--- config.mk ---
export PLATFORM = asap7
export DESIGN_NAME = shape_sfr_arbiter
export DESIGN_NICKNAME = d
export VERILOG_FILES = /design/src/rtl/shape_sfr_arbiter.sv
export SDC_FILE = /design/constraint.sdc
export NUM_CORES = 1
export LEC_CHECK = 0
export BUFFER_PORTS_ARGS = -buffer_cell BUFx2_ASAP7_75t_R
export CAP_MARGIN = 20
export CORE_MARGIN = 2.5
export CORE_UTILIZATION = 41
export CORNER = TC
export CTS_BUF_LIST = BUFx16f_ASAP7_75t_R
export CTS_CLUSTER_DIAMETER = 10
export DETAILED_ROUTE_END_ITERATION = 12
export GPL_TIMING_DRIVEN = 0
export PLACE_DENSITY_LB_ADDON = 0.05
export RECOVER_POWER = 25
export SLEW_MARGIN = 20
export SYNTH_ARGS = -nofsm -noshare
export SYNTH_HDL_FRONTEND = slang
export SYNTH_SLANG_ARGS = --single-unit
--- constraint.sdc ---
# times in ps, capacitances in fF
create_clock -name clk -period 250 [get_ports clk]
set_clock_uncertainty 15 [all_clocks]
set_input_delay 12.5 -clock clk [delete_from_list [all_inputs] [get_ports clk]]
set_output_delay 12.5 -clock clk [all_outputs]
set_load 0.5 [all_outputs]
--- src/rtl/shape_sfr_arbiter.sv ---
// shape_sfr_arbiter: round-robin sharing of the shape processor control SFR
// between two requesters, with optional read-back confirmation of each write.
module shape_sfr_arbiter #(
    parameter bit READBACK = 1'b1
) (
    input  logic        clk,
    input  logic        rst_n,
    input  logic        req0_valid,
    output logic        req0_ready,
    input  logic [1:0]  req0_shape,
    input  logic [4:0]  req0_operation,
    output logic        resp0_valid,
    output logic [1:0]  resp0_status,
    input  logic        req1_valid,
    output logic        req1_ready,
    input  logic [1:0]  req1_shape,
    input  logic [4:0]  req1_operation,
    output logic        resp1_valid,
    output logic [1:0]  resp1_status,
    output logic        sp_write,
    output logic [31:0] sp_write_data,
    output logic        sp_read,
    input  logic [31:0] sp_read_data,
    input  logic        sp_error,
    output logic [7:0]  reject_count
);

    localparam int unsigned SHAPE_W   = 2;
    localparam int unsigned OP_W      = 5;
    localparam int unsigned PAD_HI_W  = 14;
    localparam int unsigned PAD_LO_W  = 11;
    localparam int unsigned SHAPE_LSB = 16;
    localparam int unsigned CNT_W     = 8;

    localparam logic [1:0]       ST_OK   = 2'b00;
    localparam logic [1:0]       ST_REJ  = 2'b01;
    localparam logic [1:0]       ST_ERR  = 2'b10;
    localparam logic [CNT_W-1:0] CNT_MAX = {CNT_W{1'b1}};

    typedef enum logic [2:0] {
        IDLE  = 3'd0,
        WRITE = 3'd1,
        READ  = 3'd2,
        CHECK = 3'd3,
        RESP  = 3'd4
    } state_t;

    typedef struct packed {
        logic [SHAPE_W-1:0] shape;
        logic [OP_W-1:0]    operation;
    } cmd_t;

    state_t state_q;
    state_t state_d;

    cmd_t cmd_q;
    logic id_q;
    logic last_grant_q;

    logic gnt0_c;
    logic gnt1_c;
    logic take_c;

    logic [SHAPE_W-1:0] rd_shape_c;
    logic [OP_W-1:0]    rd_op_c;
    logic [1:0]         status_c;
    logic               resp_pulse_c;

    logic             sp_write_d;
    logic             sp_read_d;
    logic             resp0_valid_d;
    logic             resp1_valid_d;
    logic [1:0]       resp0_status_d;
    logic [1:0]       resp1_status_d;
    logic [CNT_W-1:0] reject_count_d;

    // Only the shape and operation fields of the read-back are compared.
    logic unused_rd_c;
    assign unused_rd_c = ^{sp_read_data[31:SHAPE_LSB+SHAPE_W], sp_read_data[SHAPE_LSB-1:OP_W]};

    assign rd_shape_c = sp_read_data[SHAPE_LSB +: SHAPE_W];
    assign rd_op_c    = sp_read_data[OP_W-1:0];

    // Round-robin grant: a lone requester wins, a tie goes to the one not served last.
    always_comb begin
        gnt0_c = 1'b0;
        gnt1_c = 1'b0;
        if (state_q == IDLE && rst_n) begin
            if (req0_valid && req1_valid) begin
                gnt0_c = last_grant_q;
                gnt1_c = !last_grant_q;
            end else begin
                gnt0_c = req0_valid;
                gnt1_c = req1_valid;
            end
        end
    end

    assign take_c     = gnt0_c || gnt1_c;
    assign req0_ready = gnt0_c;
    assign req1_ready = gnt1_c;

    // Write data is decoded straight from the latched command.
    assign sp_write_data = {{PAD_HI_W{1'b0}}, cmd_q.shape, {PAD_LO_W{1'b0}}, cmd_q.operation};

    // State register.
    always_ff @(posedge clk or negedge rst_n) begin
        if (!rst_n) begin
            state_q <= IDLE;
        end else begin
            state_q <= state_d;
        end
    end

    // Next-state logic.
    always_comb begin
        state_d = state_q;
        unique case (state_q)
            IDLE:    if (take_c) state_d = WRITE;
            WRITE:   state_d = READBACK ? READ : RESP;
            READ:    state_d = CHECK;
            CHECK:   state_d = RESP;
            RESP:    state_d = IDLE;
            default: state_d = IDLE;
        endcase
    end

    // Next values of the registered outputs, decoded from the state being entered.
    always_comb begin
        status_c       = ST_OK;
        sp_write_d     = 1'b0;
        sp_read_d      = 1'b0;
        resp_pulse_c   = 1'b0;
        resp0_valid_d  = 1'b0;
        resp1_valid_d  = 1'b0;
        resp0_status_d = resp0_status;
        resp1_status_d = resp1_status;
        reject_count_d = reject_count;

        // Processor error outranks a read-back mismatch.
        if (sp_error) begin
            status_c = ST_ERR;
        end else if (state_q == CHECK &&
                     (rd_shape_c != cmd_q.shape || rd_op_c != cmd_q.operation)) begin
            status_c = ST_REJ;
        end

        sp_write_d   = (state_d == WRITE);
        sp_read_d    = (state_d == READ);
        resp_pulse_c = (state_d == RESP);

        resp0_valid_d = resp_pulse_c && !id_q;
        resp1_valid_d = resp_pulse_c && id_q;
        if (resp0_valid_d) resp0_status_d = status_c;
        if (resp1_valid_d) resp1_status_d = status_c;

        if (resp_pulse_c && status_c != ST_OK && reject_count != CNT_MAX) begin
            reject_count_d = reject_count + CNT_W'(1);
        end
    end

    // Latch the granted command, its issuer and the round-robin pointer.
    always_ff @(posedge clk or negedge rst_n) begin
        if (!rst_n) begin
            cmd_q        <= '0;
            id_q         <= 1'b0;
            last_grant_q <= 1'b1;
        end else if (take_c) begin
            cmd_q        <= gnt1_c ? cmd_t'{req1_shape, req1_operation}
                                   : cmd_t'{req0_shape, req0_operation};
            id_q         <= gnt1_c;
            last_grant_q <= gnt1_c;
        end
    end

    // Output registers.
    always_ff @(posedge clk or negedge rst_n) begin
        if (!rst_n) begin
            sp_write     <= 1'b0;
            sp_read      <= 1'b0;
            resp0_valid  <= 1'b0;
            resp1_valid  <= 1'b0;
            resp0_status <= ST_OK;
            resp1_status <= ST_OK;
            reject_count <= '0;
        end else begin
            sp_write     <= sp_write_d;
            sp_read      <= sp_read_d;
            resp0_valid  <= resp0_valid_d;
            resp1_valid  <= resp1_valid_d;
            resp0_status <= resp0_status_d;
            resp1_status <= resp1_status_d;
            reject_count <= reject_count_d;
        end
    end

    // Structural invariants of the handshake and SFR strobes.
    a_ready_onehot: assert property (@(posedge clk) disable iff (!rst_n)
        !(req0_ready && req1_ready));
    a_resp_onehot: assert property (@(posedge clk) disable iff (!rst_n)
        !(resp0_valid && resp1_valid));
    a_strobe_excl: assert property (@(posedge clk) disable iff (!rst_n)
        !(sp_write && sp_read));

endmodule

## Word-level counts from Yosys, hierarchy flattened

Index checks and enable logic that the tools add are counted.

| storage, ports and cells | value |
|---|---|
| bits in registers | 28 |
| input bits | 51 |
| logic and storage cells | 44 |

| cells by class | value |
|---|---|
| add/sub/neg operators | 1 |
| equality and inequality tests | 9 |
| muxes and demuxes | 9 |
| reduce and logical (&&, ||, !) cells | 13 |

Operator list:

| cell | number |
|---|---|
| $pmux W3 S4 | 1 |
| $eq A3 B2 Y1 const B | 3 |
| $add A8 B1 Y8 const B | 1 |
| $ne A8 B8 Y1 const B | 1 |
| $logic_and A1 B1 Y1 | 7 |
| $mux W7 | 1 |
| $eq A3 B1 Y1 const B | 2 |
| $mux W1 | 5 |
| $ne A5 B5 Y1 | 1 |
| $eq A3 B3 Y1 const B | 1 |
| $logic_not A3 Y1 | 1 |
| $mux W3 | 1 |
| $logic_not A1 Y1 | 2 |
| $logic_or A1 B1 Y1 | 2 |
| $mux W2 | 1 |
| $ne A2 B2 Y1 | 1 |
| $reduce_bool A2 Y1 | 1 |

## Longest topological paths before layout

Gate-level depths: netlist of the first run.

| logic depth | value |
|---|---|
| depth in word-level cells | 9 |
| mapped depth | 6 |

## Worst setup path after synthesis of the first run

No wires, ideal clock.

| path | value |
|---|---|
| path type | register to register |
| start | register reject_count[1] |
| end | register reject_count[5] |
| library setup time | 28.3 ps |
| arrival | 235.2 ps |
| data required time | 206.7 ps |
| path slack | -28.6 ps |
| stages on the path, launching flop included | 6 |
| clock period less this slack | 278.6 ps |
| cell sequence | DFFASRHQNx1 > OR4x1 > OR5x1 > AND5x1 > AND3x2 > XNOR2x1 |

| between the ends | value |
|---|---|
| cells in the longest elaborated chain, start to end | 2 |
| elaborated cells between the ends (all ways) | 3 |

Ends and longest elaborated chain:

| what | RTL line | RTL |
|---|---|---|
| start, declared | 25 | `output logic [7:0] reject_count` |
| start signal, assigned | 193 | `reject_count <= reject_count_d;` |
| branches (longest 2 deep; another with $add A8 B1 Y8) | n/a |  |

Parallel ways; which one is timed is not known.
A chain may end at the register's enable or synchronous reset.

## Worst setup path in the final report of the first run

| path | value |
|---|---|
| start | register reject_count[1] |
| end | register reject_count[3] |

The elaborated chain is that of the path after synthesis.

==> results.rst, run 1 <==
.. list-table::
   :header-rows: 1

   * - Metric
     - Value
   * - # nets final
     - between 300 and 400
   * - Worst path cell trace
     - OR4x1 -> OR5x1 -> AND3x1 -> AND3x4 -> XNOR2x1
   * - Slowest-stage cell, CP
     - DFFASRHQNx1
   * - CTS max path bufs
     - 2
   * - Setup TNS
     - -32.3 ps
   * - Post-route worst hold slack
     - -0.128 ps
   * - Via count of the first global-routing pass
     - between 1500 and 2000
   * - Area fraction of the dominant cell type after synthesis
     - 0.463
   * - Half-perimeter wire length after placement
     - 466 um
   * - M2 layer wirelength in the final routing
     - roughly 190 um
   * - Worst max-slew margin expressed relative to the limit
     - 0.628
   * - Required @ worst endpoint
     - approximately 250 ps
   * - Wire length of the first global-routing pass
     - roughly 860 um
   * - Number of warnings issued by yosys
     - 1
   * - Floorplan row count
     - 26
   * - Hold Crit Class
     - in2async
   * - RePlAce Congestion
     - 0.529
   * - Family with the most delay on the worst path
     - simple AND/OR/NAND/NOR gates
   * - Most common cell after layout, fill and taps aside
     - BUFx2
   * - RSZ-0062 raised after global routing
     - yes
   * - I/O Pins
     - about 100
   * - Setup slack after placement
     - -49.3 ps
   * - Most area-consuming cells after synthesis
     - DFFASRHQNx1, BUFx2, INVx1
   * - Fraction of the yosys area taken by sequential cells
     - 0.463
   * - Number of routed nets with antenna violations
     - 0
   * - Most used cells in the layout excluding fill and tap cells
     - BUFx2, INVx1, DFFASRHQNx1, TIEHIx1, TIELOx1
   * - Vias post-DR
     - about 1700
   * - Overall die height
     - around 12 um
   * - Kind of end point of the critical path
     - register
   * - Length of routed M3 wiring
     - around 230 um
   * - Number of library cell types mapped by synthesis
     - 30
   * - Source-to-sink clock delay at the later pin of the worst-skew pair
     - 38 ps
   * - Die width
     - 12.5 um
   * - Failing checks
     - hold timing, setup timing
   * - Part of the cycle the worst path needs
     - 1.03
   * - Worst-margin pin slew
     - between 100 and 150 ps
   * - Final hold violation count
     - 1
   * - Reg clk slew, reported paths
     - 12 ps
   * - Per-instance average area after synthesis
     - around 0.14 um2
   * - First-iteration detailed-routing DRC count
     - 31
   * - Crit Path Class
     - reg2reg
   * - Netlist Area Pre-Place
     - 22.9 um2
   * - Final global-route overflow total
     - 0
   * - Total power of the final layout
     - ~730 uW
   * - Largest area contributor in the synthesized netlist
     - DFFASRHQNx1
   * - M4 routed WL
     - approximately 95 um
   * - Pwr per Cell Area
     - roughly 22000 mW/mm2
   * - Final critical-path setup slack
     - -8.74 ps
   * - Sinks on the clock net
     - 28
   * - Final wirelength
     - 576 um
   * - Global routing usage summed across all routing layers
     - 0.0442
   * - Final setup fails
     - 5
   * - DRC viols
     - 0
   * - Area growth, synth to finish
     - 46.1%
   * - Full die area
     - ~160 um2
   * - Htree depth
     - 1
   * - Filler instances
     - 319
   * - Number of max-capacitance violations reported
     - 0
   * - Pins over their slew limit
     - 0
   * - CP Launch Type
     - register
   * - Maximum operating frequency
     - 3.86 GHz
   * - Fraction of layout instances using a drive strength above 1
     - 0.488
   * - Outcome
     - finished with violations
   * - Post-detailed-route wirelength per cell
     - 1.66 um
   * - Detailed Routing Iterations Pass 1
     - 2
   * - Crit path time final
     - ~260 ps
   * - Worst-path fanout max
     - 4
   * - Number of storage elements in the synthesis netlist
     - 28
   * - CTS tree
     - done
   * - Largest net degree at the start of global routing
     - 28
   * - Number of cells produced by synthesis
     - between 150 and 200
   * - Area of the core
     - about 52 um2
   * - Highest routed layer
     - M5
   * - Total inserted antenna cells
     - 0
   * - Count of port buffers added during placement
     - 50
   * - Buffers plus inverters on the worst setup path
     - 0
   * - Num CTS Buffers
     - 3
   * - DR vias/cell
     - approximately 5.0
   * - Starting utilization of the core area
     - 0.442
   * - Delay of the slowest cell on the worst path
     - ~62 ps
   * - Cell leakage power
     - roughly 0.026 uW
   * - Arrival @ worst endpoint
     - between 200 and 300 ps
   * - Clock root buffer
     - BUFx16f
   * - Largest voltage drop on the vdd net
     - approximately 5000 uV
-- through the flow --
| stage | util | cells | cell area [um2] |
|---|---|---|---|
| global placement | 0.586 | 322 | 30.4 |
| global route | 0.645 | 347 | 33.5 |
| CTS | 0.637 | 343 | 33.1 |
| finish | 0.645 | 347 | 33.5 |
| floorplan | - | 220 | 25.3 |
| detailed placement | 0.586 | 322 | 30.4 |
-- synthesized netlist by cell type (all sizes together) --
library cell,count
AND2,9
AO21,11
INV,34
NAND3,1
AND5,2
OA211,1
AOI21,5
OR5,1
DFFASRHQN,28
OA22,7
OR2,2
OA21,2
XOR2,8
XNOR2,4
BUF,27
OAI21,2
NOR2,4
OR3,1
TIELO,1
NAND2,4
AND4,5
TIEHI,1
AND3,8
OR4,1
-- sequential cells by signal, summed over array words and instances (netlist names) --
signal and flops:
resp0_valid 1, sp_read 1, last_grant_q 1, resp1_status 2, reject_count 8, resp0_status 2
sp_write_data 7, id_q 1, sp_write 1, state_q 3, resp1_valid 1
-- repair_timing --
item,4_1_cts,5_1_grt
setup buffers,11,4
gates cloned,1,1
pin swaps,2,4
endpoints found under the hold margin,30,0
hold buffers,6,0
gates resized for setup,5,2
setup endpoints to repair,16,15
-- layout make-up --
| type | count | area, um2 | share of cell area |
|---|---|---|---|
| Sequential cell | 28 | 10.6 | 0.317 |
| Inverter | 34 | 1.56 | 0.0466 |
| Buffer | 26 | 1.97 | 0.0587 |
| Timing Repair Buffer | 71 | 5.44 | 0.162 |
| Clock buffer | 3 | 0.962 | 0.0287 |
| Tie cell | 53 | 2.32 | 0.0692 |
| Multi-Input combinational cell | 79 | 9.07 | 0.271 |
| Tap cell | 52 | 1.52 | 0.0453 |
| Timing Repair inverter | 1 | 0.0583 | 0.00174 |
-- per-layer routing --
metal  GRT usage  up-vias
M3        0.0822      120
M6             0        0
M2        0.0745      870
M5        0.0247        0
M1             -      709
M7             0        -
M4        0.0378       42
-- tightest hold or removal path, cell delays in order --
cell,delay [ps]
BUFx2,13
BUFx2,16
BUFx2,19
BUFx2,19
-- power by group --
group	internal [uW]	leakage, uW	switching, uW	total [uW]
Sequential	214	0.00501	37.3	251
Combinational	202	0.0194	143	346
Clock	83.4	0.00153	45.2	129
Total	499	0.0259	226	725
-- kinds of logic after synthesis --
| logic type | Yosys count | share of synthesized area |
|---|---|---|
| flip-flops | 28 | 0.463 |
| XOR/XNOR | 12 | 0.0852 |
| AO/OA/AOI/OAI | 28 | 0.137 |
| other | 2 | 0.00381 |
| buffers and inverters | 61 | 0.154 |
| AND/OR/NAND/NOR | 38 | 0.158 |
-- final timing paths --
path                                      start                end  slack, ps  cells past startpoint
worst max-delay path            reject_count[1]    reject_count[3]         -9                      5
worst min-delay path                      rst_n       last_grant_q       -0.1                      4
worst max register to register  reject_count[1]    reject_count[3]         -9                      5
worst min register to register     last_grant_q       last_grant_q         44                      1
max in group asynchronous                 rst_n         state_q[2]        161                      4
min in group clk                  req0_shape[1]  sp_write_data[17]          3                      3
(Power assumes the default switching activity.)
==> run 2: changes to the inputs <==
Settings changed: CAP_MARGIN 20 to 40, CELL_PAD_IN_SITES_DETAIL_PLACEMENT set to 1, CELL_PAD_IN_SITES_GLOBAL_PLACEMENT set to 1, CORE_UTILIZATION 41 to 30, RECOVER_POWER 25 to unset.
==> run 2 against run 1 <==
The run ends with setup timing unresolved. Largest power group unchanged. Global-route usage fell by 0.34 points. Count of clock-buffer cells in the layout did not move. Non-clock buffer count rose by 8. Design area rose by 3.5%. Via count rose by 0.75%. Sequential cell count did not move. Highest routed layer unchanged. Critical endpoint is now reject_count[5]. Sequential share of layout area fell by 1.1 points. Setup slack got worse by 2.0 ps. Routed wire length rose by 9.5%. First-iteration DRC count rose by 52%. Register-to-register slack got worse by 2 ps. Worst hold slack improved by 1.3 ps.
==> results.rst, run 2 (synthesis results as in run 1) <==
.. list-table::
   :header-rows: 1

   * - Metric
     - Value
   * - Outcome
     - finished with violations
   * - Failing checks
     - setup timing
   * - Htree depth
     - 1 (unchanged)
   * - Area of the core
     - 72.8 um2 (+40%)
   * - Filler instances
     - 550 (+72%)
   * - Source-to-sink clock delay at the later pin of the worst-skew pair
     - 38 ps (about the same)
   * - # nets final
     - 355 (+2.0%)
   * - Worst-margin pin slew
     - 121 ps (+2.04 ps)
   * - Reg clk slew, reported paths
     - 13 ps (about the same)
   * - Post-detailed-route wirelength per cell
     - 1.73 um (+4.1%)
   * - Setup slack after placement
     - -54.0 ps (-4.66 ps)
   * - GRT busiest layer
     - M3
   * - Worst-path fanout max
     - 4 (unchanged)
   * - Via count of the first global-routing pass
     - 1866 (+10%)
   * - Largest net degree at the start of global routing
     - 28 (unchanged)
   * - Delay of the slowest cell on the worst path
     - 68 ps (+6 ps)
   * - Final setup fails
     - 5 (unchanged)
   * - Worst max-slew margin expressed relative to the limit
     - 0.622 (-0.00639)
   * - Final critical-path setup slack
     - -10.7 ps (-1.96 ps)
   * - Cell leakage power
     - 0.0278 uW (+7.1%)
   * - Kind of end point of the critical path
     - register
   * - Final global-route overflow total
     - 0 (unchanged)
   * - Pins over their slew limit
     - 0 (unchanged)
   * - Arrival @ worst endpoint
     - 263 ps (about the same)
   * - Global Route M2 Usage
     - 0.0682 (-0.00630)
   * - Sequential cell area
     - 10.6 um2 (unchanged)
   * - Num CTS Buffers
     - 3 (unchanged)
   * - RSZ-0062 raised after global routing
     - yes
   * - Hold Crit Class
     - in2reg
   * - Worst path cell trace
     - INVx1 -> AND3x1 -> AND5x1 -> AND3x2 -> XNOR2x1
   * - First-iteration detailed-routing DRC count
     - 47 (+52%)
   * - DRC viols
     - 0 (unchanged)
   * - Maximum operating frequency
     - 3.84 GHz (-0.75%)
   * - Area growth, synth to finish
     - 51.2%
   * - RePlAce Congestion
     - 0.489 (-7.6%)
   * - Share of the core filled with cells in the final layout
     - 0.476 (-0.169)
   * - Half-perimeter wire length after placement
     - 510 um (+9.5%)
   * - Slowest-stage cell, CP
     - DFFASRHQNx1
   * - Die width
     - 13.7 um (+10%)
   * - Count of port buffers added during placement
     - 50 (unchanged)
   * - DR vias/cell
     - 4.81 (-4.2%)
   * - Fraction of layout instances using a drive strength above 1
     - 0.508 (+0.0201)
   * - Final wirelength
     - 631 um (+9.5%)
   * - Start point of the critical path
     - state_q[0]
   * - Global routing usage summed across all routing layers
     - 0.0408 (-0.00340)
   * - Number of routed nets with antenna violations
     - 0 (unchanged)
   * - Hold path startpoint
     - req0_valid
   * - Post-route worst hold slack
     - 1.14 ps (+1.27 ps)
   * - Area of the multi-input gates
     - 8.91 um2 (-1.8%)
   * - I/O Pins
     - 101 (unchanged)
   * - Crit Path Class
     - reg2reg
   * - CTS max path bufs
     - 2 (unchanged)
   * - Sinks on the clock net
     - 28 (unchanged)
   * - Most common cell after layout, fill and taps aside
     - BUFx2
   * - Starting utilization of the core area
     - 0.315 (-0.126)
   * - CTS tree
     - done
   * - Crit path time final
     - 261 ps (+1.96 ps)
   * - Vias post-DR
     - 1754 (+0.75%)
   * - Required @ worst endpoint
     - 252 ps (-3 ps)
   * - Largest voltage drop on the vdd net
     - 5560 uV (+10%)
   * - Full die area
     - 189 um2 (+21%)
   * - Largest register by flop count
     - reject_count
   * - Flip-flop count of the largest register after layout
     - 8 (unchanged)
   * - M4 routing resource usage after global routing
     - 0.0396 (+0.00182)
   * - Number of max-capacitance violations reported
     - 0 (unchanged)
   * - CP Launch Type
     - register
   * - Wire length of the first global-routing pass
     - 983 um (+14%)
   * - Final hold violation count
     - 0 (-1)
   * - Clock root buffer
     - BUFx16f
   * - Overall die height
     - 13.7 um (+10%)
   * - Pwr per Cell Area
     - 21900 mW/mm2 (+1.3%)
   * - Floorplan row count
     - 31 (+19%)
   * - Most used cells in the layout excluding fill and tap cells
     - BUFx2, INVx1, DFFASRHQNx1, TIEHIx1, TIELOx1
   * - M3 layer usage reported by global route
     - 0.0750 (-0.00726)
   * - Part of the cycle the worst path needs
     - 1.04 (+0.00783)
   * - Detailed Routing Iterations Pass 1
     - 4 (+2)
   * - Total inserted antenna cells
     - 0 (unchanged)
   * - Worst reg2reg startpoint
     - state_q[0]
==> run 2: cell types whose count changed in the layout (fill, tap and decap cells not counted), sizes merged <==
cell	delta
BUF	+8
OAI21	-1
INV	+1
==> run 2: path summary, 6_finish.rpt <==
kind	slack, ps	cells after the start	endpoint
max	-11	5	reject_count[5]
min	1	3	last_grant_q
max reg2reg	-11	5	reject_count[5]
min reg2reg	43	1	last_grant_q
max in group asynchronous	161	4	sp_write_data[4]
min in group asynchronous	2	4	last_grant_q
==> run 2: repair_timing <==
action / 4_1_cts / 5_1_grt
setup endpoints to repair: 16 / 16
gates resized for setup: 6 / 4
cloned: 1 / 0
hold endpoints to repair: 28 / 0
pin swaps: 2 / 12
setup buffers: 17 / 7
hold buffers: 5 / 0
==> run 2: stage by stage <==
step	total power (uW)	TNS, ps	area, um2	instances
final	760	-29.0	34.7	365
after global placement	561	-556	30.7	332
after floorplan	472	-65.1	25.3	220
after CTS	752	-34.5	33.8	358
after detailed placement	563	-547	30.7	332
after global routing	798	-104	34.7	365
==> run 2: power breakdown <==
part | switching [uW] | internal (uW) | total, uW
Sequential | 37.5 | 214 | 251
Clock | 47.8 | 84.4 | 132
Combinational | 149 | 227 | 377
==> run 2: layer usage <==
| metal | vias up | wire, um |
|---|---|---|
| M1 | 722 | - |
| M2 | 896 | 215 |
| M3 | 97 | 270 |
| M4 | 39 | 101 |
| M5 | 0 | 43 |
| M6 | 0 | 0 |
| M7 | - | 0 |
==> run 2: cell type report <==
cell class,count,area share
plain buffers,26,0.0568
clock buffers,3,0.0278
clock inverters,1,0.00168
inverters,34,0.0454
multi-input cells,78,0.257
flip-flops and latches,28,0.306
well taps,62,0.0521
tie cells,53,0.0669
repair buffers,79,0.185
repair inverters,1,0.00126
==> run 2: critical path, delay by kind of cell, from the launching register on <==
family | cells | cell delay (ps)
xor gates and xnor gates | 1 | 23
and+or+nand+nor | 3 | 114
DFF | 1 | 68
buffers and inverters | 1 | 19
